This run uses the IHP SG13G2 PDK with a modified .lib file. The gates' delay, capacitance and power values were changed, so the results differ from those of the original IHP SG13G2. The other PDK files (.lef, .gds, wire RC) are unchanged.

$ cat config.mk
export PLATFORM = ihp-sg13g2
export DESIGN_NAME = radix4_booth_mult
export DESIGN_NICKNAME = d
export VERILOG_FILES = /design/src/rtl/radix4_booth_mult.sv
export SDC_FILE = /design/constraint.sdc
export NUM_CORES = 1
export LEC_CHECK = 0
export BUFFER_PORTS_ARGS = -buffer_cell sg13g2_buf_2
export CELL_PAD_IN_SITES_DETAIL_PLACEMENT = 1
export CELL_PAD_IN_SITES_GLOBAL_PLACEMENT = 2
export CORE_MARGIN = 25
export CORE_UTILIZATION = 34
export DETAILED_ROUTE_END_ITERATION = 16
export LIB_FILES = /design/modified/sg13g2_stdcell_typ_1p20V_25C.lib
export PLACE_DENSITY_LB_ADDON = 0.1
export SYNTH_ARGS = -nofsm -noshare
export SYNTH_HDL_FRONTEND = slang
export SYNTH_SLANG_ARGS = --single-unit
$ cat constraint.sdc
create_clock -name CLK -period 2.6 [get_ports CLK]
set_input_delay 0.52 -clock CLK [delete_from_list [all_inputs] [get_ports CLK]]
set_output_delay 0.52 -clock CLK [all_outputs]
set_load 0.02 [all_outputs]
$ cat src/rtl/radix4_booth_mult.sv
// ---------------------------------------------------------------------------
// radix4_booth_mult
//   Sequential signed multiplier using radix-4 (modified Booth) recoding.
//   One Booth digit is retired per clock, so a WIDTH-bit operand pair takes
//   NDIG = WIDTH/2 digit cycles plus one cycle to publish the product.
//   Valid/ready on both sides, one transaction in flight, and the product is
//   held on C until the consumer takes it.
//
//   Optional build macro: RADIX4_MULT_ZERO_SKIP_EN
//     When defined, an operand pair with a zero operand skips the digit loop
//     and finishes with C = 0 one cycle after the input handshake.
// ---------------------------------------------------------------------------
module radix4_booth_mult #(
    parameter int WIDTH = 32
) (
    input  logic                 CLK,
    input  logic                 rst,
    input  logic                 vld_in,
    output logic                 rdy_in,
    input  logic [WIDTH-1:0]     A,
    input  logic [WIDTH-1:0]     B,
    output logic [2*WIDTH-1:0]   C,
    output logic                 vld_out,
    input  logic                 rdy_out
);

    // Digit count and datapath widths. The accumulator carries two guard
    // bits so that adding +/-2*mcand can never wrap.
    localparam int NDIG = WIDTH / 2;
    localparam int AW   = WIDTH + 2;              // accumulator / multiplicand
    localparam int PW   = AW + WIDTH + 1;         // {acc, multiplier, booth bit}
    localparam int CW   = $clog2(NDIG + 1);       // counts 0..NDIG

    typedef enum logic [1:0] {
        S_IDLE,
        S_BUSY,
        S_DONE
    } state_t;

    state_t              state_q;
    logic [AW-1:0]       mcand_q;
    logic [PW-1:0]       p_q;
    logic [CW-1:0]       cnt_q;
    logic [2*WIDTH-1:0]  c_q;
    logic                rdy_in_q;
    logic                vld_out_q;

    logic [2:0]          trip;
    logic [AW-1:0]       pp;
    logic [AW-1:0]       acc_sum;
    logic [PW-1:0]       p_d;

    assign rdy_in  = rdy_in_q;
    assign vld_out = vld_out_q;
    assign C       = c_q;

    // Booth digit recode of the current triplet and one accumulate-and-shift step.
    always_comb begin
        // NOTE: every signal written here gets a value before any branch, so
        // no path can leave it unassigned and infer a latch.
        trip    = p_q[2:0];
        pp      = '0;
        case (trip)
            3'b001, 3'b010: pp = mcand_q;            // +1
            3'b011:         pp = mcand_q << 1;       // +2
            3'b100:         pp = -(mcand_q << 1);    // -2
            3'b101, 3'b110: pp = -mcand_q;           // -1
            default:        pp = '0;                 // 000 / 111 -> 0
        endcase
        acc_sum = p_q[PW-1:WIDTH+1] + pp;
        // Arithmetic shift right by two: replicate the accumulator sign bit.
        p_d     = {{2{acc_sum[AW-1]}}, acc_sum, p_q[WIDTH:2]};
    end

`ifdef RADIX4_MULT_ZERO_SKIP_EN
    logic zero_op;
    // Captured multiplicand or multiplier is zero: the product is known to be 0.
    always_comb begin
        zero_op = (mcand_q == '0) || (p_q[WIDTH:1] == '0);
    end
`endif

    // Control FSM and datapath registers; all outputs come straight from flops.
    always_ff @(posedge CLK) begin
        if (rst) begin
            // NOTE: sequential state uses non-blocking assignments so every
            // register samples the pre-edge values of its neighbours.
            state_q   <= S_IDLE;
            mcand_q   <= '0;
            p_q       <= '0;
            cnt_q     <= '0;
            c_q       <= '0;
            rdy_in_q  <= 1'b1;
            vld_out_q <= 1'b0;
        end else begin
            case (state_q)
                S_IDLE: begin
                    if (vld_in && rdy_in_q) begin
                        mcand_q  <= {{2{A[WIDTH-1]}}, A};
                        p_q      <= {{AW{1'b0}}, B, 1'b0};
                        cnt_q    <= '0;
                        rdy_in_q <= 1'b0;
                        state_q  <= S_BUSY;
                    end
                end

                S_BUSY: begin
`ifdef RADIX4_MULT_ZERO_SKIP_EN
                    if ((cnt_q == '0) && zero_op) begin
                        c_q       <= '0;
                        vld_out_q <= 1'b1;
                        state_q   <= S_DONE;
                    end else
`endif
                    if (cnt_q == CW'(NDIG)) begin
                        // All digits retired: the exact product sits just
                        // above the Booth guard bit.
                        c_q       <= p_q[2*WIDTH:1];
                        vld_out_q <= 1'b1;
                        state_q   <= S_DONE;
                    end else begin
                        p_q   <= p_d;
                        cnt_q <= cnt_q + CW'(1);
                    end
                end

                S_DONE: begin
                    // Product stays on C until the consumer accepts it.
                    if (vld_out_q && rdy_out) begin
                        vld_out_q <= 1'b0;
                        rdy_in_q  <= 1'b1;
                        state_q   <= S_IDLE;
                    end
                end

                default: begin
                    state_q   <= S_IDLE;
                    rdy_in_q  <= 1'b1;
                    vld_out_q <= 1'b0;
                end
            endcase
        end
    end

endmodule

$ cat ihp-sg13g2_excerpts/config.mk
# Excerpt of ihp-sg13g2/config.mk
# The design's config.mk overrides what is set with ?=.
export DONT_USE_CELLS += \
sg13g2_lgcp_1 \
sg13g2_sighold \
sg13g2_slgcp_1 \
sg13g2_dfrbp_2
export IO_PLACER_V ?= Metal2
export IO_PLACER_H ?= Metal3
export CORE_MARGIN ?= 17.5
export PLACE_DENSITY ?= 0.65
export MIN_ROUTING_LAYER    ?= Metal2
export MAX_ROUTING_LAYER    ?= Metal5
$ cat ihp-sg13g2_excerpts/tech.lef
# Excerpt of ihp-sg13g2/lef/sg13g2_tech.lef
LAYER Metal1
  TYPE ROUTING ;
  DIRECTION HORIZONTAL ;
  PITCH 0.42 ;
  WIDTH 0.16 ;
END Metal1
LAYER Metal2
  TYPE ROUTING ;
  DIRECTION VERTICAL ;
  PITCH 0.48 ;
  WIDTH 0.20 ;
END Metal2
LAYER Metal3
  TYPE ROUTING ;
  DIRECTION HORIZONTAL ;
  PITCH 0.42 ;
  WIDTH 0.20 ;
END Metal3
LAYER Metal4
  TYPE ROUTING ;
  DIRECTION VERTICAL ;
  PITCH 0.48 ;
  WIDTH 0.20 ;
END Metal4
LAYER Metal5
  TYPE ROUTING ;
  DIRECTION HORIZONTAL ;
  PITCH 0.42 ;
  WIDTH 0.20 ;
END Metal5
# Excerpt of ihp-sg13g2/lef/sg13g2_stdcell.lef
SITE CoreSite
  CLASS CORE ;
  SIZE 0.48 BY 3.78 ;
END CoreSite
$ cat ihp-sg13g2_excerpts/setRC.tcl
# Excerpt of ihp-sg13g2/setRC.tcl
# kohm/um and pF/um, for estimates until the routed wires are extracted.
set_layer_rc -layer Metal2 -resistance 2.53519E-03 -capacitance 1.69121E-04
set_layer_rc -layer Metal3 -resistance 1.54329E-03 -capacitance 1.82832E-04
set_layer_rc -layer Metal4 -resistance 6.31424E-04 -capacitance 1.66454E-04
set_layer_rc -layer Metal5 -resistance 6.84051E-04 -capacitance 8.57431E-05
set_wire_rc -signal -resistance 2.07259E-03 -capacitance 1.73072E-04
set_wire_rc -clock -resistance 2.48603E-03 -capacitance 1.44812E-04
$ cat ihp-sg13g2_excerpts/modified/cells.lib
/* Modified .lib (not the original IHP SG13G2 values) */
/* Excerpt of the modified library that the flow read. It holds, for a selection of cell families,
   the type with the most total area after synthesis (run 1). It also covers part of the worst setup
   path after layout (run 1). Delay tables are given for some arcs of that path, cut to the rows and
   columns near its slews and loads. Where several tables fit an arc's edges, the slowest sets its
   delay; tables that set no delay on this path are left out. The other tables are samples, cut to
   their first index points. Other cells, attributes and tables are omitted. */
/* /design/modified/sg13g2_stdcell_typ_1p20V_25C.lib (modified) */
library (sg13g2_stdcell_typ_1p20V_25C) {
  delay_model : table_lookup;
  capacitive_load_unit (1,pf);
  leakage_power_unit : "1pW";
  time_unit : "1ns";
  voltage_unit : "1V";
  nom_voltage : 1.2;
  power_lut_template (POWER_7x7ds1) {
    variable_1 : input_transition_time;
    variable_2 : total_output_net_capacitance;
  }
  lu_table_template (TIMING_DELAY_7x7ds1) {
    variable_1 : input_net_transition;
    variable_2 : total_output_net_capacitance;
  }
  power_lut_template (passive_POWER_7x1ds1) {
    variable_1 : input_transition_time;
  }
  cell (sg13g2_a21oi_1) {
    area : 9.072;
    cell_leakage_power : 69.831;
    pin (Y) {
      direction : "output";
      function : "!((A1*A2)+B1)";
      internal_power () {
        related_pin : "B1";
        rise_power (POWER_7x7ds1) {
          index_1 ("0.0186, 0.0966, 0.174");
          index_2 ("0.001, 0.0234");
          values ( \
            "0.00196225, 0.00235377", \
            "0.00191024, 0.00213601", \
            "0.00204499, 0.00206903" \
          );
        }
      }
    }
    pin (A1) {
      direction : "input";
      capacitance : 0.00364684;
      rise_capacitance : 0.00361296;
      fall_capacitance : 0.00368072;
    }
    pin (A2) {
      direction : "input";
      capacitance : 0.00368988;
      rise_capacitance : 0.00374594;
      fall_capacitance : 0.00363382;
    }
    pin (B1) {
      direction : "input";
      capacitance : 0.00348273;
      rise_capacitance : 0.00356805;
      fall_capacitance : 0.00339743;
    }
  }
  cell (sg13g2_a22oi_1) {
    area : 10.8486;
    pin (Y) {
      direction : "output";
      function : "!((A1*A2)+(B1*B2))";
      timing () {
        related_pin : "A2";
        timing_sense : negative_unate;
        timing_type : combinational;
        when : "(A1 * B1)";
        cell_fall (TIMING_DELAY_7x7ds1) {
          index_1 ("0.0186, 0.0966, 0.174");
          index_2 ("0.001, 0.0234, 0.039");
          values ( \
            "0.0474147, 0.140485, 0.203405", \
            "0.0769997, 0.17707, 0.240384", \
            "0.097127, 0.209077, 0.274707" \
          );
        }
      }
    }
    pin (A1) {
      direction : "input";
      capacitance : 0.00375537;
      rise_capacitance : 0.00372749;
      fall_capacitance : 0.00378325;
    }
    pin (A2) {
      direction : "input";
      capacitance : 0.00374578;
      rise_capacitance : 0.00380794;
      fall_capacitance : 0.00368364;
    }
    pin (B1) {
      direction : "input";
      capacitance : 0.00367582;
      rise_capacitance : 0.00384181;
      fall_capacitance : 0.00350985;
    }
    pin (B2) {
      direction : "input";
      capacitance : 0.00364862;
      rise_capacitance : 0.00372534;
      fall_capacitance : 0.00357192;
    }
  }
  cell (sg13g2_and2_1) {
    area : 9.072;
    cell_leakage_power : 105.96;
    pin (X) {
      direction : "output";
      function : "(A*B)";
    }
    pin (A) {
      direction : "input";
      capacitance : 0.00223745;
      rise_capacitance : 0.00223905;
      fall_capacitance : 0.00223585;
    }
    pin (B) {
      direction : "input";
      capacitance : 0.00223179;
      rise_capacitance : 0.00227876;
      fall_capacitance : 0.00218481;
    }
  }
  cell (sg13g2_and3_1) {
    area : 12.7008;
    pin (X) {
      direction : "output";
      function : "(A*B*C)";
      timing () {
        related_pin : "A";
        timing_sense : positive_unate;
        timing_type : combinational;
        cell_rise (TIMING_DELAY_7x7ds1) {
          index_1 ("0.0186, 0.0966, 0.174, 0.3294, 0.6408");
          index_2 ("0.001, 0.0234");
          values ( \
            "0.0899004, 0.165508", \
            "0.1217, 0.197818", \
            "0.144849, 0.222502", \
            "0.178454, 0.258423", \
            "0.226037, 0.313478" \
          );
        }
      }
    }
    pin (A) {
      direction : "input";
      capacitance : 0.00223143;
      rise_capacitance : 0.00222517;
      fall_capacitance : 0.00223769;
    }
    pin (B) {
      direction : "input";
      capacitance : 0.00221268;
      rise_capacitance : 0.00224975;
      fall_capacitance : 0.00217562;
    }
    pin (C) {
      direction : "input";
      capacitance : 0.00221978;
      rise_capacitance : 0.00226742;
      fall_capacitance : 0.00217215;
    }
  }
  cell (sg13g2_buf_1) {
    area : 7.2576;
    cell_leakage_power : 109.214;
    pin (X) {
      direction : "output";
      function : "A";
    }
    pin (A) {
      direction : "input";
      capacitance : 0.00210495;
      rise_capacitance : 0.00213224;
      fall_capacitance : 0.00207767;
    }
  }
  cell (sg13g2_buf_2) {
    area : 9.072;
    pin (X) {
      direction : "output";
      function : "A";
      timing () {
        related_pin : "A";
        timing_sense : positive_unate;
        timing_type : combinational;
        cell_rise (TIMING_DELAY_7x7ds1) {
          index_1 ("0.0186, 0.0966, 0.174");
          index_2 ("0.001, 0.0468");
          values ( \
            "0.0482187, 0.108534", \
            "0.0804172, 0.141662", \
            "0.10125, 0.163769" \
          );
        }
      }
    }
    pin (A) {
      direction : "input";
      capacitance : 0.00243591;
      rise_capacitance : 0.00247659;
      fall_capacitance : 0.00239523;
    }
  }
  cell (sg13g2_dfrbpq_1) {
    area : 48.9888;
    cell_leakage_power : 357.361;
    pin (Q) {
      direction : "output";
      function : "IQ";
    }
    pin (CLK) {
      direction : "input";
      capacitance : 0.00329592;
      rise_capacitance : 0.00353353;
      fall_capacitance : 0.00301871;
      internal_power () {
        rise_power (passive_POWER_7x1ds1) {
          index_1 ("0.0186, 0.0966, 0.174");
          values ( \
            "0.00684902, 0.00660951, 0.00662588" \
          );
        }
      }
    }
    pin (D) {
      direction : "input";
      capacitance : 0.00168935;
      rise_capacitance : 0.00167734;
      fall_capacitance : 0.00170137;
    }
    pin (RESET_B) {
      direction : "input";
      capacitance : 0.00605313;
      rise_capacitance : 0.00606494;
      fall_capacitance : 0.00604327;
    }
    ff (IQ,IQN) {
      clear : "RESET_B'";
      clocked_on : "CLK";
      next_state : "D";
    }
  }
  cell (sg13g2_dfrbpq_2) {
    area : 50.8032;
    pin (Q) {
      direction : "output";
      function : "IQ";
      timing () {
        related_pin : "CLK";
        timing_sense : non_unate;
        timing_type : rising_edge;
        cell_fall (TIMING_DELAY_7x7ds1) {
          index_1 ("0.0186, 0.0966");
          index_2 ("0.001, 0.0468");
          values ( \
            "0.15512, 0.213127", \
            "0.190067, 0.248007" \
          );
        }
      }
    }
    pin (CLK) {
      direction : "input";
      capacitance : 0.00330708;
      rise_capacitance : 0.00354509;
      fall_capacitance : 0.00302939;
    }
    pin (D) {
      direction : "input";
      capacitance : 0.0016937;
      rise_capacitance : 0.00168186;
      fall_capacitance : 0.00170556;
    }
    pin (RESET_B) {
      direction : "input";
      capacitance : 0.00610556;
      rise_capacitance : 0.00611789;
      fall_capacitance : 0.00609529;
    }
    ff (IQ,IQN) {
      clear : "RESET_B'";
      clocked_on : "CLK";
      next_state : "D";
    }
  }
  cell (sg13g2_inv_1) {
    area : 5.4432;
    cell_leakage_power : 69.3035;
    pin (Y) {
      direction : "output";
      function : "!(A)";
      timing () {
        related_pin : "A";
        timing_sense : negative_unate;
        timing_type : combinational;
        cell_rise (TIMING_DELAY_7x7ds1) {
          index_1 ("0.0186, 0.0966, 0.174");
          index_2 ("0.001, 0.0234");
          values ( \
            "0.0137783, 0.0568809", \
            "0.0266884, 0.0853439", \
            "0.0331377, 0.10789" \
          );
        }
      }
    }
    pin (A) {
      direction : "input";
      capacitance : 0.00318287;
      rise_capacitance : 0.00324031;
      fall_capacitance : 0.00312544;
    }
  }
  cell (sg13g2_mux2_1) {
    area : 18.144;
    cell_leakage_power : 145.34;
    pin (X) {
      direction : "output";
      function : "(!S*A0)+(S*A1)";
      timing () {
        related_pin : "S";
        timing_sense : positive_unate;
        timing_type : combinational;
        when : "(!A0 * A1)";
        cell_fall (TIMING_DELAY_7x7ds1) {
          index_1 ("0.0186, 0.0966, 0.174");
          index_2 ("0.001, 0.0234");
          values ( \
            "0.0714325, 0.114908", \
            "0.0915552, 0.135181", \
            "0.106054, 0.150568" \
          );
        }
      }
    }
    pin (A0) {
      direction : "input";
      capacitance : 0.00255811;
      rise_capacitance : 0.00259717;
      fall_capacitance : 0.00251903;
    }
    pin (A1) {
      direction : "input";
      capacitance : 0.00265384;
      rise_capacitance : 0.00269275;
      fall_capacitance : 0.00261493;
    }
    pin (S) {
      direction : "input";
      capacitance : 0.00464629;
      rise_capacitance : 0.00468886;
      fall_capacitance : 0.00460371;
    }
  }
  cell (sg13g2_nand2_1) {
    area : 7.2576;
    cell_leakage_power : 82.8705;
    pin (Y) {
      direction : "output";
      function : "!(A*B)";
      internal_power () {
        related_pin : "B";
        rise_power (POWER_7x7ds1) {
          index_1 ("0.0186, 0.0966, 0.174");
          index_2 ("0.001, 0.0234, 0.039");
          values ( \
            "0.00216751, 0.00233145, 0.00230402", \
            "0.001998, 0.00218019, 0.00218596", \
            "0.00212727, 0.00211166, 0.0021529" \
          );
        }
      }
    }
    pin (A) {
      direction : "input";
      capacitance : 0.00285707;
      rise_capacitance : 0.00289836;
      fall_capacitance : 0.00281578;
    }
    pin (B) {
      direction : "input";
      capacitance : 0.00294834;
      rise_capacitance : 0.00306507;
      fall_capacitance : 0.0028316;
    }
  }
  cell (sg13g2_nand4_1) {
    area : 10.8864;
    pin (Y) {
      direction : "output";
      function : "!(A*B*C*D)";
      timing () {
        related_pin : "B";
        timing_sense : negative_unate;
        timing_type : combinational;
        cell_rise (TIMING_DELAY_7x7ds1) {
          index_1 ("0.0186, 0.0966");
          index_2 ("0.001, 0.0234");
          values ( \
            "0.0281191, 0.085191", \
            "0.0538983, 0.124355" \
          );
        }
      }
    }
    pin (A) {
      direction : "input";
      capacitance : 0.00284232;
      rise_capacitance : 0.00287345;
      fall_capacitance : 0.00281118;
    }
    pin (B) {
      direction : "input";
      capacitance : 0.00298024;
      rise_capacitance : 0.00307591;
      fall_capacitance : 0.00288455;
    }
    pin (C) {
      direction : "input";
      capacitance : 0.00299878;
      rise_capacitance : 0.00310704;
      fall_capacitance : 0.00289052;
    }
    pin (D) {
      direction : "input";
      capacitance : 0.00296935;
      rise_capacitance : 0.00309006;
      fall_capacitance : 0.00284865;
    }
  }
  cell (sg13g2_nor2_1) {
    area : 7.2576;
    cell_leakage_power : 52.2418;
    pin (Y) {
      direction : "output";
      function : "!(A+B)";
    }
    pin (A) {
      direction : "input";
      capacitance : 0.00331434;
      rise_capacitance : 0.00328328;
      fall_capacitance : 0.00334541;
    }
    pin (B) {
      direction : "input";
      capacitance : 0.00318178;
      rise_capacitance : 0.00326212;
      fall_capacitance : 0.00310142;
    }
  }
  cell (sg13g2_nor4_2) {
    area : 21.7728;
    pin (Y) {
      direction : "output";
      function : "!(A+B+C+D)";
      timing () {
        related_pin : "B";
        timing_sense : negative_unate;
        timing_type : combinational;
        cell_rise (TIMING_DELAY_7x7ds1) {
          index_1 ("0.0186, 0.0966");
          index_2 ("0.001, 0.0468");
          values ( \
            "0.0819295, 0.293531", \
            "0.101464, 0.314089" \
          );
        }
      }
    }
    pin (A) {
      direction : "input";
      capacitance : 0.00627718;
      rise_capacitance : 0.00620466;
      fall_capacitance : 0.00634969;
    }
    pin (B) {
      direction : "input";
      capacitance : 0.0062317;
      rise_capacitance : 0.00621279;
      fall_capacitance : 0.00625061;
    }
    pin (C) {
      direction : "input";
      capacitance : 0.00618255;
      rise_capacitance : 0.00621316;
      fall_capacitance : 0.00615193;
    }
    pin (D) {
      direction : "input";
      capacitance : 0.00603203;
      rise_capacitance : 0.00623336;
      fall_capacitance : 0.00583069;
    }
  }
  cell (sg13g2_o21ai_1) {
    area : 9.072;
    cell_leakage_power : 113.976;
    pin (Y) {
      direction : "output";
      function : "!((A1+A2)*B1)";
      timing () {
        related_pin : "A2";
        timing_sense : negative_unate;
        timing_type : combinational;
        cell_fall (TIMING_DELAY_7x7ds1) {
          index_1 ("0.0966, 0.174");
          index_2 ("0.001, 0.0234, 0.039");
          values ( \
            "0.0331598, 0.0894327, 0.123891", \
            "0.0398938, 0.104756, 0.140847" \
          );
        }
      }
    }
    pin (A1) {
      direction : "input";
      capacitance : 0.00394471;
      rise_capacitance : 0.00405309;
      fall_capacitance : 0.00383634;
    }
    pin (A2) {
      direction : "input";
      capacitance : 0.0039085;
      rise_capacitance : 0.00412722;
      fall_capacitance : 0.00368978;
    }
    pin (B1) {
      direction : "input";
      capacitance : 0.00375527;
      rise_capacitance : 0.00386056;
      fall_capacitance : 0.00364998;
    }
  }
  cell (sg13g2_or2_1) {
    area : 9.072;
    cell_leakage_power : 76.9797;
    pin (X) {
      direction : "output";
      function : "(A+B)";
      timing () {
        related_pin : "B";
        timing_sense : positive_unate;
        timing_type : combinational;
        cell_rise (TIMING_DELAY_7x7ds1) {
          index_1 ("0.0186, 0.0966");
          index_2 ("0.001, 0.0234, 0.039");
          values ( \
            "0.0386211, 0.0871838, 0.119244", \
            "0.0639098, 0.112988, 0.145158" \
          );
        }
      }
    }
    pin (A) {
      direction : "input";
      capacitance : 0.00232062;
      rise_capacitance : 0.00231174;
      fall_capacitance : 0.0023295;
    }
    pin (B) {
      direction : "input";
      capacitance : 0.00215929;
      rise_capacitance : 0.00220802;
      fall_capacitance : 0.00211055;
    }
  }
  cell (sg13g2_tiehi) {
    area : 7.2576;
    cell_leakage_power : 49.3562;
    pin (L_HI) {
      direction : "output";
      function : "1";
    }
  }
  cell (sg13g2_xnor2_1) {
    area : 14.5152;
    cell_leakage_power : 142.18;
    pin (Y) {
      direction : "output";
      function : "!(A^B)";
      timing () {
        related_pin : "B";
        timing_sense : positive_unate;
        timing_type : combinational;
        when : "A";
        cell_fall (TIMING_DELAY_7x7ds1) {
          index_1 ("0.0186, 0.0966");
          index_2 ("0.001, 0.0234");
          values ( \
            "0.0525161, 0.119129", \
            "0.0758893, 0.144263" \
          );
        }
      }
    }
    pin (A) {
      direction : "input";
      capacitance : 0.00663371;
      rise_capacitance : 0.00667288;
      fall_capacitance : 0.00659455;
    }
    pin (B) {
      direction : "input";
      capacitance : 0.00600421;
      rise_capacitance : 0.00602934;
      fall_capacitance : 0.00597907;
    }
  }
}
Results with the modified .lib:
## Cells and area after synthesis (run 1), for the excerpt's cell types

Instances and area:

| cell type | number | area of all instances (µm²) |
|---|---|---|
| dfrbpq_1 | 170 | 8,328.1 |
| nand2_1 | 292 | 2,119.2 |
| a21oi_1 | 202 | 1,832.5 |
| buf_1 | 147 | 1,066.9 |
| o21ai_1 | 94 | 852.8 |
| nor2_1 | 100 | 725.8 |
| xnor2_1 | 44 | 638.7 |
| and2_1 | 56 | 508.0 |
| nand4_1 | 30 | 326.6 |
| inv_1 | 48 | 261.3 |
| a22oi_1 | 15 | 162.7 |
| buf_2 | 17 | 154.2 |
| or2_1 | 16 | 145.2 |
| and3_1 | 10 | 127.0 |
| nor4_2 | 5 | 108.9 |
| mux2_1 | 1 | 18.1 |
| tiehi | 1 | 7.3 |
| other types (17) | 347 | 3,886.4 |
| all cells | 1,595 | 21,269.6 |

## Worst setup path after layout (run 1), arc by arc

Extracted parasitics: loads include the wires, and delays are computed at the effective capacitance, not at the whole load.

| launch | value |
|---|---|
| path kind | register to register |
| clock arrival at the launching flip-flop | 0.3076 ns |

Arc by arc:

| cell type | timing arc | transitions | input wire delay (ns) | slew at the input (ns) | fanout | output load (pF) | cell delay (ns) | output arrival (ns) |
|---|---|---|---|---|---|---|---|---|
| dfrbpq_2 | CLK->Q | rise->fall | 0.0000 | 0.0287 | 4 | 0.0206 | 0.1843 | 0.4919 |
| or4_1 | A->X | fall->fall | 0.0003 | 0.0411 | 5 | 0.0336 | 0.2271 | 0.7193 |
| nor4_2 | D->Y | fall->rise | 0.0011 | 0.0991 | 1 | 0.0034 | 0.0783 | 0.7988 |
| buf_2 | A->X | rise->rise | 0.0000 | 0.0759 | 3 | 0.0218 | 0.0993 | 0.8981 |
| buf_1 | A->X | rise->rise | 0.0007 | 0.0478 | 3 | 0.0105 | 0.0775 | 0.9763 |
| and3_1 | A->X | rise->rise | 0.0001 | 0.0446 | 2 | 0.0103 | 0.1320 | 1.1083 |
| or2_1 | B->X | rise->rise | 0.0001 | 0.0604 | 2 | 0.0095 | 0.0706 | 1.1791 |
| a221oi_1 | B1->Y | rise->fall | 0.0001 | 0.0374 | 2 | 0.0102 | 0.0914 | 1.2705 |
| a221oi_1 | B2->Y | fall->rise | 0.0001 | 0.1040 | 2 | 0.0099 | 0.2139 | 1.4845 |
| and3_1 | A->X | rise->rise | 0.0001 | 0.1837 | 2 | 0.0086 | 0.1733 | 1.6579 |
| and2_1 | B->X | rise->rise | 0.0001 | 0.0552 | 2 | 0.0097 | 0.1122 | 1.7702 |
| a22oi_1 | A1->Y | rise->fall | 0.0001 | 0.0513 | 1 | 0.0058 | 0.0777 | 1.8480 |
| buf_2 | A->X | fall->fall | 0.0001 | 0.0618 | 4 | 0.0210 | 0.0929 | 1.9410 |
| nand4_1 | B->Y | fall->rise | 0.0005 | 0.0386 | 1 | 0.0034 | 0.0413 | 1.9828 |
| and4_2 | D->X | rise->rise | 0.0000 | 0.0366 | 3 | 0.0189 | 0.2132 | 2.1960 |
| a22oi_1 | A2->Y | rise->fall | 0.0004 | 0.0709 | 1 | 0.0074 | 0.0950 | 2.2914 |
| nor4_2 | B->Y | fall->rise | 0.0001 | 0.0693 | 3 | 0.0147 | 0.1580 | 2.4494 |
| o21ai_1 | A2->Y | rise->fall | 0.0002 | 0.1387 | 3 | 0.0173 | 0.0809 | 2.5305 |
| mux2_1 | S->X | fall->fall | 0.0002 | 0.0639 | 1 | 0.0070 | 0.0948 | 2.6256 |
| xnor2_1 | B->Y | fall->fall | 0.0000 | 0.0302 | 1 | 0.0045 | 0.0664 | 2.6920 |
| o21ai_1 | A2->Y | fall->rise | 0.0000 | 0.0447 | 1 | 0.0022 | 0.0409 | 2.7329 |

| end of the path | value |
|---|---|
| arrival | 2.7329 ns |
| required time | 2.8015 ns |
| setup slack | 0.0686 ns |

Results with the modified .lib:
==> run summary, run 1 <==
Critical path class = reg -> reg
Cell taking the most area after synthesis = dfrbpq_1
Max FO, Critical Path = 5
PnR Total Power = 7.07 mW
Metal4 Use GR = 0.138%
Core Rows = 65
GR Metal3 Demand/Resource = 13.2%
Post-DRT Antenna Nets = 0
FF+latch count, synth = 170
Syn Area/Cell = 13.3 um2
Worst clock skew = 0.0174 ns
Ratio of cells with drive above 1 in the final layout = 14.0%
Post-synth top flop = dfrbpq_1
Vias in the first global route = 12935
Req. time, crit path = 2.80 ns
WL per Instance = 27.7 um
Failing checks = max-fanout violations
Sink Count = 170
Largest net degree at the start of global routing = 17
PwrDens = 266 nW/um2
Tap cell count = 0
Maximum vdd drop = 9.55 mV
Total GRT Usage = 8.38%
Switching power = 1.99 mW
Critical path capture point = p_q[63]$_SDFFE_PP0P_
Post-DP Area = 24400 um2
Die ar. = 90100 um2
FF-to-FF End = p_q[63]$_SDFFE_PP0P_
Relative slew slack = 83.2%
Inserted Clock Buffers = 49
Final period util = 97.4%
Worst setup SP type = flop
FF-to-FF setup slack = 0.07 ns
Hold_ws = 0.277 ns
Iteration-0 DRC Markers = 564
Initial antenna violation count = 0
Io pins = 134
Detailed placer's ending HPWL = 45900 um
Int Power = 5.08 mW
Worst reg2reg path depth = 20
Routability congestion estimate = 0.509
Final WL = 57900 um
Syn Std Cell Area = 21300 um2
Core area = 61300 um2
Sw Ratio = 28.1%
Clk slew on worst S/H paths = 0.03 ns
Fmax = 0.395 GHz
Leak = 1770 nW
Mapped Cells = 1595
Sequential share of power = 34.2%
Starting Density = 34.7%
Total number of vias = 12152
Gate power share = 20.4%
DRT Metal2 WL = 32000 um
Final Setup Violations = 0
P&R area growth vs syn = 24.9%
Max-fanout violation count = 1
Synth Warn # = 1
Metal4 wire len = 1100 um
Arrival @ worst endpoint = 2.73 ns
Clock Tree Buf Depth = 3
Setup crit end kind = flop
Max-cap violations = 0
DR WL Metal3 = 24800 um
RSZ-0062 raised after global routing = yes
H-tree Lvls = 5
Status = complete, but fails checks
Slew Viols, Final = 0
Sequential element share of the synthesized area = 39.2%
Final instance area = 26600 um2
Worst hold path class = reg -> reg
Clock network fraction of design power = 45.4%
Critical path launch point = mcand_q[0]$_SDFFE_PP0P_
Synth unique cells = 34
CTS tree = built
Final min period = 2.53 ns
Initial DRT Pass Iterations = 4
DRC viols = 0
Metal2 Use GR = 21.0%
Synth top area share = 39.2%
Setup slack after layout = 0.0686 ns
Die width = 300 um
Die Ht = 300 um
# diodes = 0
Ranking of synthesized cells by area = dfrbpq_1 39%, nand2_1 10%, a21oi_1 8.6%, buf_1 5.0%, a221oi_1 4.2%
Layout Nets = 2150
Global-route wire length before repair = 88800 um
Count leader, synth = nand2_1
R2r startpoint = mcand_q[0]$_SDFFE_PP0P_
Grt total ovfl = 0
Fin. Hold Viols = 0
Slew of the pin with the lowest slew margin = 0.420 ns
I/O Buffers = 133
Dpl ws = -0.143 ns
CTS root buf = buf_8
Clk Latency, worst-skew pair = 0.32 ns
Post-synth top cells = 292 x nand2_1, 202 x a21oi_1, 170 x dfrbpq_1, 147 x buf_1, 100 x nor2_1
Global-route layer with the greatest usage = Metal2
Vias per cell = 5.81
==> routing by layer <==
| metal | vias up | part of all wire (%) |
|---|---|---|
| Metal1 | 6426 | - |
| Metal2 | 5558 | 55 |
| Metal3 | 166 | 43 |
| Metal4 | 2 | 1.9 |
| Metal5 | - | 0.0017 |
==> registers in the layout (all words and copies together), names as in the netlist <==
signal   count
C           64
p_q         65
rdy_in       1
vld_out      1
state_q      2
cnt_q        5
mcand_q     32
==> worst min path at each step <==
stage,slack [ns],cells past startpoint,end,start
after floorplan,0.25,2,p_q[58]$_SDFFE_PP0P_,p_q[58]$_SDFFE_PP0P_
after global placement,0.27,2,C[29]$_SDFFE_PP0P_,C[29]$_SDFFE_PP0P_
after detailed placement,0.27,2,C[33]$_SDFFE_PP0P_,C[33]$_SDFFE_PP0P_
after CTS,0.28,2,C[14]$_SDFFE_PP0P_,C[14]$_SDFFE_PP0P_
after global routing,0.27,2,C[45]$_SDFFE_PP0P_,p_q[46]$_SDFFE_PP0P_
final,0.28,2,C[22]$_SDFFE_PP0P_,C[22]$_SDFFE_PP0P_
==> critical path, cell delays in order (launching register included) <==
cell	delay [ns]
dfrbpq_2	0.18
or4_1	0.23
nor4_2	0.08
buf_2	0.10
buf_1	0.08
and3_1	0.13
or2_1	0.07
a221oi_1	0.09
a221oi_1	0.21
and3_1	0.17
and2_1	0.11
a22oi_1	0.08
buf_2	0.09
nand4_1	0.04
and4_2	0.21
a22oi_1	0.10
nor4_2	0.16
o21ai_1	0.08
mux2_1	0.09
xnor2_1	0.07
o21ai_1	0.04
==> through the flow <==
step / std cells / util, % / TNS, ns
CTS: 2057 / 42.6 / -0.00215
finish: 2090 / 43.3 / 0
floorplan: 1764 / - / 0
global placement: 1990 / 39.7 / -0.0198
detailed placement: 1990 / 39.7 / -0.608
global route: 2090 / 43.3 / -0.596
==> cell usage in the layout, fill, tap and decap left out, drive strengths merged, types with 13 or more instances in the layout <==
cell / Yosys / final
tiehi: 1 / 170
nand4: 30 / 30
and2: 56 / 56
xnor2: 44 / 44
nand3: 64 / 64
a21o: 22 / 22
nor4: 29 / 29
buf: 175 / 501
a21oi: 203 / 203
a221oi: 61 / 61
nand2: 292 / 292
nand2b: 27 / 27
xor2: 13 / 13
a22oi: 15 / 15
nor2b: 31 / 31
nor2: 100 / 100
nor3: 63 / 63
o21ai: 94 / 94
or2: 16 / 16
inv: 48 / 48
dfrbpq: 170 / 170
==> power groups by stage <==
stage                     clock [mW]  sequential [mW]  combinational [mW]
after global placement             0             2.44                1.33
after floorplan                    0             2.36               0.958
after global routing            3.41             2.44                1.61
after detailed placement           0             2.44                1.36
final                           3.21             2.42                1.44
after CTS                       3.28             2.42                1.38
==> what timing repair did <==
action,CTS,global route
pin swaps,9,50
gates resized for setup,8,48
endpoints found under the setup margin,9,15
setup buffers,8,35
hold buffers,0,0
==> final cells by class <==
class | count | area [um2]
clock buffers | 59 | 1650
flip-flops and latches | 170 | 8340
tie cells | 170 | 1230
multi-input cells | 1201 | 11500
inverters | 48 | 261
repair buffers | 442 | 3630
fillers | 4587 | 34800
==> cell families after synthesis <==
family,Yosys count,share of synthesized area [%]
AO/OA/AOI/OAI,395,18.9
XOR/XNOR,57,3.89
buffers and inverters,223,7.76
flip-flops,170,39.2
multiplexers,1,0.0853
other,1,0.0341
AND/OR/NAND/NOR,748,30.1
Power figures use the tool's default switching activity.
==> run 2: changes to the inputs <==
CORE_UTILIZATION = 38   (was 34)
CTS_CLUSTER_SIZE = 5   (was not set)
clock period = 2.45 ns   (was 2.6 ns; I/O delays follow)
Results with the modified .lib:
==> run summary, run 2 (synthesized netlist as in run 1, its figures left out) <==
P&R area growth vs syn = 30.5% (was 24.9%)
CTS tree = built (unchanged)
Global-route layer with the greatest usage = Metal2 (unchanged)
Setup slack after layout = -0.159 ns (was 0.0686 ns)
Fin. Hold Viols = 0 (unchanged)
Worst Hold Path Cells = 2 (unchanged)
Req. time, crit path = 2.65 ns (was 2.80 ns)
Die Ht = 287 um (was 300 um)
Largest net degree at the start of global routing = 17 (unchanged)
FF-to-FF setup slack = -0.16 ns (was 0.07 ns)
PwrDens = 279 nW/um2 (was 266 nW/um2)
Slew Viols, Final = 0 (unchanged)
Slew of the pin with the lowest slew margin = 0.354 ns (was 0.420 ns)
R2r startpoint = mcand_q[1]$_SDFFE_PP0P_ (was mcand_q[0]$_SDFFE_PP0P_)
Max FO, Critical Path = 4 (was 5)
Failing checks = max-fanout violations, negative setup slack (was max-fanout violations)
I/O Buffers = 133 (unchanged)
Worst reg2reg path depth = 22 (was 20)
Area taken by multi-input logic gates = 11500 um2 (about the same)
DP Cell Count = 2083 (was 1990)
Metal2 Use GR = 23.7% (was 21.0%)
# diodes = 0 (unchanged)
WL per Instance = 27.0 um (was 27.7 um)
Dpl ws = -0.234 ns (was -0.143 ns)
Fmax = 0.383 GHz (was 0.395 GHz)
Ratio of cells with drive above 1 in the final layout = 15.0% (was 14.0%)
Detailed placer's ending HPWL = 46200 um (was 45900 um)
Clk Latency, worst-skew pair = 0.31 ns (was 0.32 ns)
Core Rows = 62 (was 65)
CTS root buf = buf_8 (unchanged)
Tap cell count = 0 (unchanged)
Global-route wire length before repair = 91400 um (was 88800 um)
PnR Total Power = 7.75 mW (was 7.07 mW)
Die width = 287 um (was 300 um)
Total number of vias = 12800 (was 12152)
Initial antenna violation count = 0 (unchanged)
Top reg by flops = p_q (unchanged)
Grt total ovfl = 0 (unchanged)
Most common cell after layout, fill and taps aside = buf_1 (was nand2_1)
HP Start = C[23]$_SDFFE_PP0P_ (was C[22]$_SDFFE_PP0P_)
GR Metal3 Demand/Resource = 14.8% (was 13.2%)
Routability congestion estimate = 0.507 (was 0.509)
Hold path endpoint = C[23]$_SDFFE_PP0P_ (was C[22]$_SDFFE_PP0P_)
Metal4 Use GR = 0.131% (was 0.138%)
Worst setup SP type = flop (unchanged)
Arrival @ worst endpoint = 2.80 ns (was 2.73 ns)
Sink Count = 170 (unchanged)
FF-to-FF End = p_q[62]$_SDFFE_PP0P_ (was p_q[63]$_SDFFE_PP0P_)
Setup crit end kind = flop (unchanged)
H-tree Lvls = 5 (unchanged)
Critical path launch point = mcand_q[1]$_SDFFE_PP0P_ (was mcand_q[0]$_SDFFE_PP0P_)
Initial DRT Pass Iterations = 5 (was 4)
Die ar. = 82100 um2 (was 90100 um2)
Relative slew slack = 85.9% (was 83.2%)
Vias in the first global route = 13234 (was 12935)
Worst hold path class = reg -> reg (unchanged)
Final Setup Violations = 10 (was 0)
Commonest cells after routing, fill and taps aside = 338 x buf_1, 287 x nand2_1, 188 x a21oi_1, 187 x buf_2, 170 x tiehi (was 287 x nand2_1, 256 x buf_1, 192 x a21oi_1, 177 x buf_2, 170 x tiehi)
Vias per cell = 5.81 (about the same)
FF/Latch Area = 8340 um2 (unchanged)
Status = complete, but fails checks (unchanged)
Post-DRT Antenna Nets = 0 (unchanged)
Max FFs per register = 65 (unchanged)
Final Non-Filler Cells = 2203 (was 2090)
Leak = 1390 nW (was 1770 nW)
Critical path class = reg -> reg (unchanged)
Maximum vdd drop = 9.48 mV (was 9.55 mV)
Setup TNS = -0.909 ns (was 0 ns)
Iteration-0 DRC Markers = 593 (was 564)
Hold_buf cts = 0 (unchanged)
Max-cap violations = 0 (unchanged)
Max-fanout violation count = 1 (unchanged)
Final WL = 59500 um (was 57900 um)
Total GRT Usage = 9.42% (was 8.38%)
Clock Tree Buf Depth = 3 (unchanged)
Final period util = 106% (was 97.4%)
RSZ-0062 raised after global routing = yes (unchanged)
Final min period = 2.61 ns (was 2.53 ns)
Worst clock skew = 0.0114 ns (was 0.0174 ns)
DRC viols = 0 (unchanged)
Layout Nets = 2263 (was 2150)
Starting Density = 38.5% (was 34.7%)
Core area = 55200 um2 (was 61300 um2)
Inserted Clock Buffers = 49 (unchanged)
Io pins = 134 (unchanged)
Clk slew on worst S/H paths = 0.03 ns (about the same)
FILL cells = 4061 (was 4587)
## run 2: cell types whose count changed in the layout (fill, tap and decap cells not counted), moves of 3 or more
cell     change
a21oi_1      -4
a21oi_2      +4
buf_1       +82
buf_2       +10
buf_4        +6
buf_8       +15
nor2_1       -3
nor2_2       +3
## run 2: power by group
group / switching, mW / internal [mW]
Clock: 1.09 / 2.38
Combinational: 1.02 / 0.702
Sequential: 0.112 / 2.45
Total: 2.22 / 5.53
## run 2: through the flow
step                util (%)  area, um2  hold WS [ns]
floorplan                  -      22500         0.247
CTS                     49.6      27400         0.279
global placement        45.8      25300         0.270
global route            50.2      27700         0.291
detailed placement      45.8      25300         0.272
finish                  50.2      27700         0.275
## run 2: layout make-up
type                       instances  area share [%]
multi-input combinational       1201            41.5
sequential                       170            30.1
clock buffer                      59            5.94
timing repair buffer             555            17.1
tie                              170            4.45
inverter                          48           0.942
## run 2: how the worst max path moves through the flow
stage	to	cells past startpoint	slack, ns
after floorplan	p_q[63]$_SDFFE_PP0P_	21	0.02
after global placement	p_q[54]$_SDFFE_PP0P_	21	-0.16
after detailed placement	p_q[63]$_SDFFE_PP0P_	18	-0.23
after CTS	p_q[63]$_SDFFE_PP0P_	19	-0.07
after global routing	p_q[62]$_SDFFE_PP0P_	22	-0.35
final	p_q[62]$_SDFFE_PP0P_	22	-0.16
## run 2: repair_timing
item | CTS | global route
pin swaps | 34 | 48
setup endpoints to repair | 12 | 17
setup buffers | 42 | 26
resized for setup | 20 | 49
hold endpoints to repair | 0 | 0
## run 2: layer usage
metal | part of all wire (%) | wire [um]
Metal2 | 54 | 32200
Metal3 | 43 | 25600
Metal4 | 2.8 | 1660
Metal5 | 0.013 | 8
## run 2: worst max-delay path: stages, from the launching register on
cell	delay, ns
dfrbpq_2	0.17
or4_1	0.19
nor4_2	0.14
buf_8	0.11
nand3_1	0.12
a21oi_2	0.10
a221oi_1	0.11
buf_1	0.08
a221oi_1	0.13
buf_2	0.10
nand4_1	0.12
buf_2	0.10
nor3_1	0.11
a21oi_2	0.11
nand4_1	0.05
and4_2	0.21
a22oi_1	0.10
nor4_2	0.15
o21ai_1	0.08
buf_1	0.08
xnor2_1	0.06
nor2_1	0.03
nor3_1	0.06
==> run 3: changes to the inputs <==
PLACE_DENSITY = 0.79   (was not set)
PLACE_DENSITY_LB_ADDON = not set   (was 0.1)
Results with the modified .lib:
==> run summary, run 3 (synthesized netlist as in run 1, its figures left out) <==
Final min period = 2.53 ns (was 2.61 ns)
Routability congestion estimate = 0.509 (was 0.507)
RSZ-0062 raised after global routing = yes (unchanged)
Commonest cells after routing, fill and taps aside = 317 x buf_1, 289 x nand2_1, 198 x buf_2, 189 x a21oi_1, 170 x tiehi (was 338 x buf_1, 287 x nand2_1, 188 x a21oi_1, 187 x buf_2, 170 x tiehi)
Io pins = 134 (unchanged)
Clk slew on worst S/H paths = 0.03 ns (about the same)
FILL cells = 4087 (was 4061)
Most common cell after layout, fill and taps aside = buf_1 (unchanged)
Worst Hold Path Cells = 2 (unchanged)
Switching power = 2.15 mW (was 2.22 mW)
Grt total ovfl = 0 (unchanged)
I/O Buffers = 133 (unchanged)
Tap cell count = 0 (unchanged)
Largest net degree at the start of global routing = 17 (unchanged)
Worst reg2reg path depth = 20 (was 22)
Vias per cell = 5.80 (was 5.81)
Inserted Clock Buffers = 49 (unchanged)
Final WL = 58200 um (was 59500 um)
FF-to-FF setup slack = -0.08 ns (was -0.16 ns)
Setup crit end kind = flop (unchanged)
Die ar. = 82100 um2 (unchanged)
Max-cap violations = 0 (unchanged)
Setup TNS = -0.290 ns (was -0.909 ns)
Int Power = 5.48 mW (was 5.53 mW)
Post-DRT Antenna Nets = 0 (unchanged)
# diodes = 0 (unchanged)
Slew Viols, Final = 0 (unchanged)
Clock Tree Buf Depth = 3 (unchanged)
Core Rows = 62 (unchanged)
Setup slack after layout = -0.0815 ns (was -0.159 ns)
H-tree Lvls = 5 (unchanged)
Gate power share = 21.7% (was 22.2%)
R2r startpoint = mcand_q[0]$_SDFFE_PP0P_ (was mcand_q[1]$_SDFFE_PP0P_)
Final period util = 103% (was 106%)
Sequential share of power = 33.5% (was 33.0%)
Slew of the pin with the lowest slew margin = 0.399 ns (was 0.354 ns)
Critical path class = reg -> reg (unchanged)
Max-fanout violation count = 1 (unchanged)
Layout Nets = 2246 (was 2263)
Core area = 55200 um2 (unchanged)
Global-route wire length before repair = 89500 um (was 91400 um)
Arrival @ worst endpoint = 2.73 ns (was 2.80 ns)
Clk Latency, worst-skew pair = 0.31 ns (about the same)
HP Start = C[26]$_SDFFE_PP0P_ (was C[23]$_SDFFE_PP0P_)
Hold_buf cts = 0 (unchanged)
Fmax = 0.395 GHz (was 0.383 GHz)
Maximum vdd drop = 7.90 mV (was 9.48 mV)
Die width = 287 um (unchanged)
Req. time, crit path = 2.65 ns (about the same)
Detailed placer's ending HPWL = 45900 um (was 46200 um)
Die Ht = 287 um (unchanged)
CTS root buf = buf_8 (unchanged)
Leak = 1390 nW (about the same)
Worst clock skew = 0.0137 ns (was 0.0114 ns)
PwrDens = 278 nW/um2 (was 279 nW/um2)
Max FFs per register = 65 (unchanged)
Ratio of cells with drive above 1 in the final layout = 15.1% (was 15.0%)
Starting Density = 38.5% (unchanged)
Sink Count = 170 (unchanged)
DRC viols = 0 (unchanged)
Core Util, Final = 49.8% (was 50.2%)
Worst hold path class = reg -> reg (unchanged)
Clock network fraction of design power = 44.7% (was 44.8%)
Vias in the first global route = 13313 (was 13234)
Status = complete, but fails checks (unchanged)
FF-to-FF End = p_q[63]$_SDFFE_PP0P_ (was p_q[62]$_SDFFE_PP0P_)
Iteration-0 DRC Markers = 630 (was 593)
WL per Instance = 26.6 um (was 27.0 um)
Relative slew slack = 84.1% (was 85.9%)
Final Setup Violations = 7 (was 10)
Initial DRT Pass Iterations = 5 (unchanged)
Worst setup SP type = flop (unchanged)
Hold path endpoint = C[26]$_SDFFE_PP0P_ (was C[23]$_SDFFE_PP0P_)
Top reg by flops = p_q (unchanged)
Total number of vias = 12675 (was 12800)
P&R area growth vs syn = 29.2% (was 30.5%)
Total GRT Usage = 9.14% (was 9.42%)
Fin. Hold Viols = 0 (unchanged)
Failing checks = max-fanout violations, negative setup slack (unchanged)
Max FO, Critical Path = 5 (was 4)
Sw Ratio = 28.2% (was 28.7%)
Initial antenna violation count = 0 (unchanged)
CTS tree = built (unchanged)
Dpl ws = -0.151 ns (was -0.234 ns)
run 3: changes by cell type in the layout (fill, tap and decap cells not counted), sizes merged:
cell  delta
buf     -17
run 3: area by class of cell:
type	instances	area (um2)	area share, %
Multi-Input combinational cell	1201	11500	41.7
Sequential cell	170	8350	30.4
Timing Repair Buffer	538	4520	16.5
Clock buffer	59	1650	6.00
Tie cell	170	1230	4.49
Inverter	48	261	0.951
run 3: stage by stage:
step	hold WS (ns)	std cells	instance area (um2)	total power, mW
detailed placement	0.272	2081	25100	4.13
finish	0.275	2186	27500	7.64
global route	0.291	2186	27500	8.00
CTS	0.278	2167	27100	7.61
floorplan	0.247	1764	22500	3.52
global placement	0.270	2081	25100	4.08
run 3: worst max path at each step:
stage	depth (start not counted)	start	endpoint	slack [ns]
floorplan	21	mcand_q[0]$_SDFFE_PP0P_	p_q[63]$_SDFFE_PP0P_	0.02
global placement	18	mcand_q[9]$_SDFFE_PP0P_	p_q[63]$_SDFFE_PP0P_	-0.04
detailed placement	19	p_q[1]$_SDFFE_PP0P_	p_q[63]$_SDFFE_PP0P_	-0.15
CTS	20	mcand_q[0]$_SDFFE_PP0P_	p_q[63]$_SDFFE_PP0P_	-0.04
global route	21	mcand_q[0]$_SDFFE_PP0P_	p_q[63]$_SDFFE_PP0P_	-0.34
finish	20	mcand_q[0]$_SDFFE_PP0P_	p_q[63]$_SDFFE_PP0P_	-0.08
run 3: worst max-delay path, stage by stage (launching register included):
cell and delay, ns:
dfrbpq_2 0.18, or4_1 0.23, nor4_2 0.11, buf_2 0.10, nand3_1 0.10, a21oi_1 0.14
a221oi_1 0.12, a221oi_1 0.14, buf_2 0.10, nand4_1 0.09, buf_1 0.09, nor3_2 0.07
a22oi_1 0.11, nand4_1 0.07, and4_1 0.20, a22oi_1 0.10, nor4_2 0.17, o21ai_1 0.08
mux2_1 0.09, xnor2_1 0.07, o21ai_1 0.05
run 3: repair_timing:
item | 4_1_cts | 5_1_grt
pin swaps | 40 | 51
resized for setup | 27 | 49
setup buffers | 27 | 27
setup endpoints to repair | 13 | 18
run 3: routing by layer:
metal	up-vias	track usage, %	wire length, um
Metal3	261	14.0	24200
Metal2	5795	23.4	32200
Metal4	0	0.231	1800
Metal5	-	0	0
Metal1	6619	-	-
run 3: power by group through the flow:
stage                     clock network (mW)  logic [mW]  registers, mW
after global placement                     0        1.51           2.58
after detailed placement                   0        1.54           2.58
after CTS                               3.45        1.59           2.56
after floorplan                            0        1.02           2.50
final                                   3.42        1.66           2.56
after global routing                    3.58        1.84           2.58
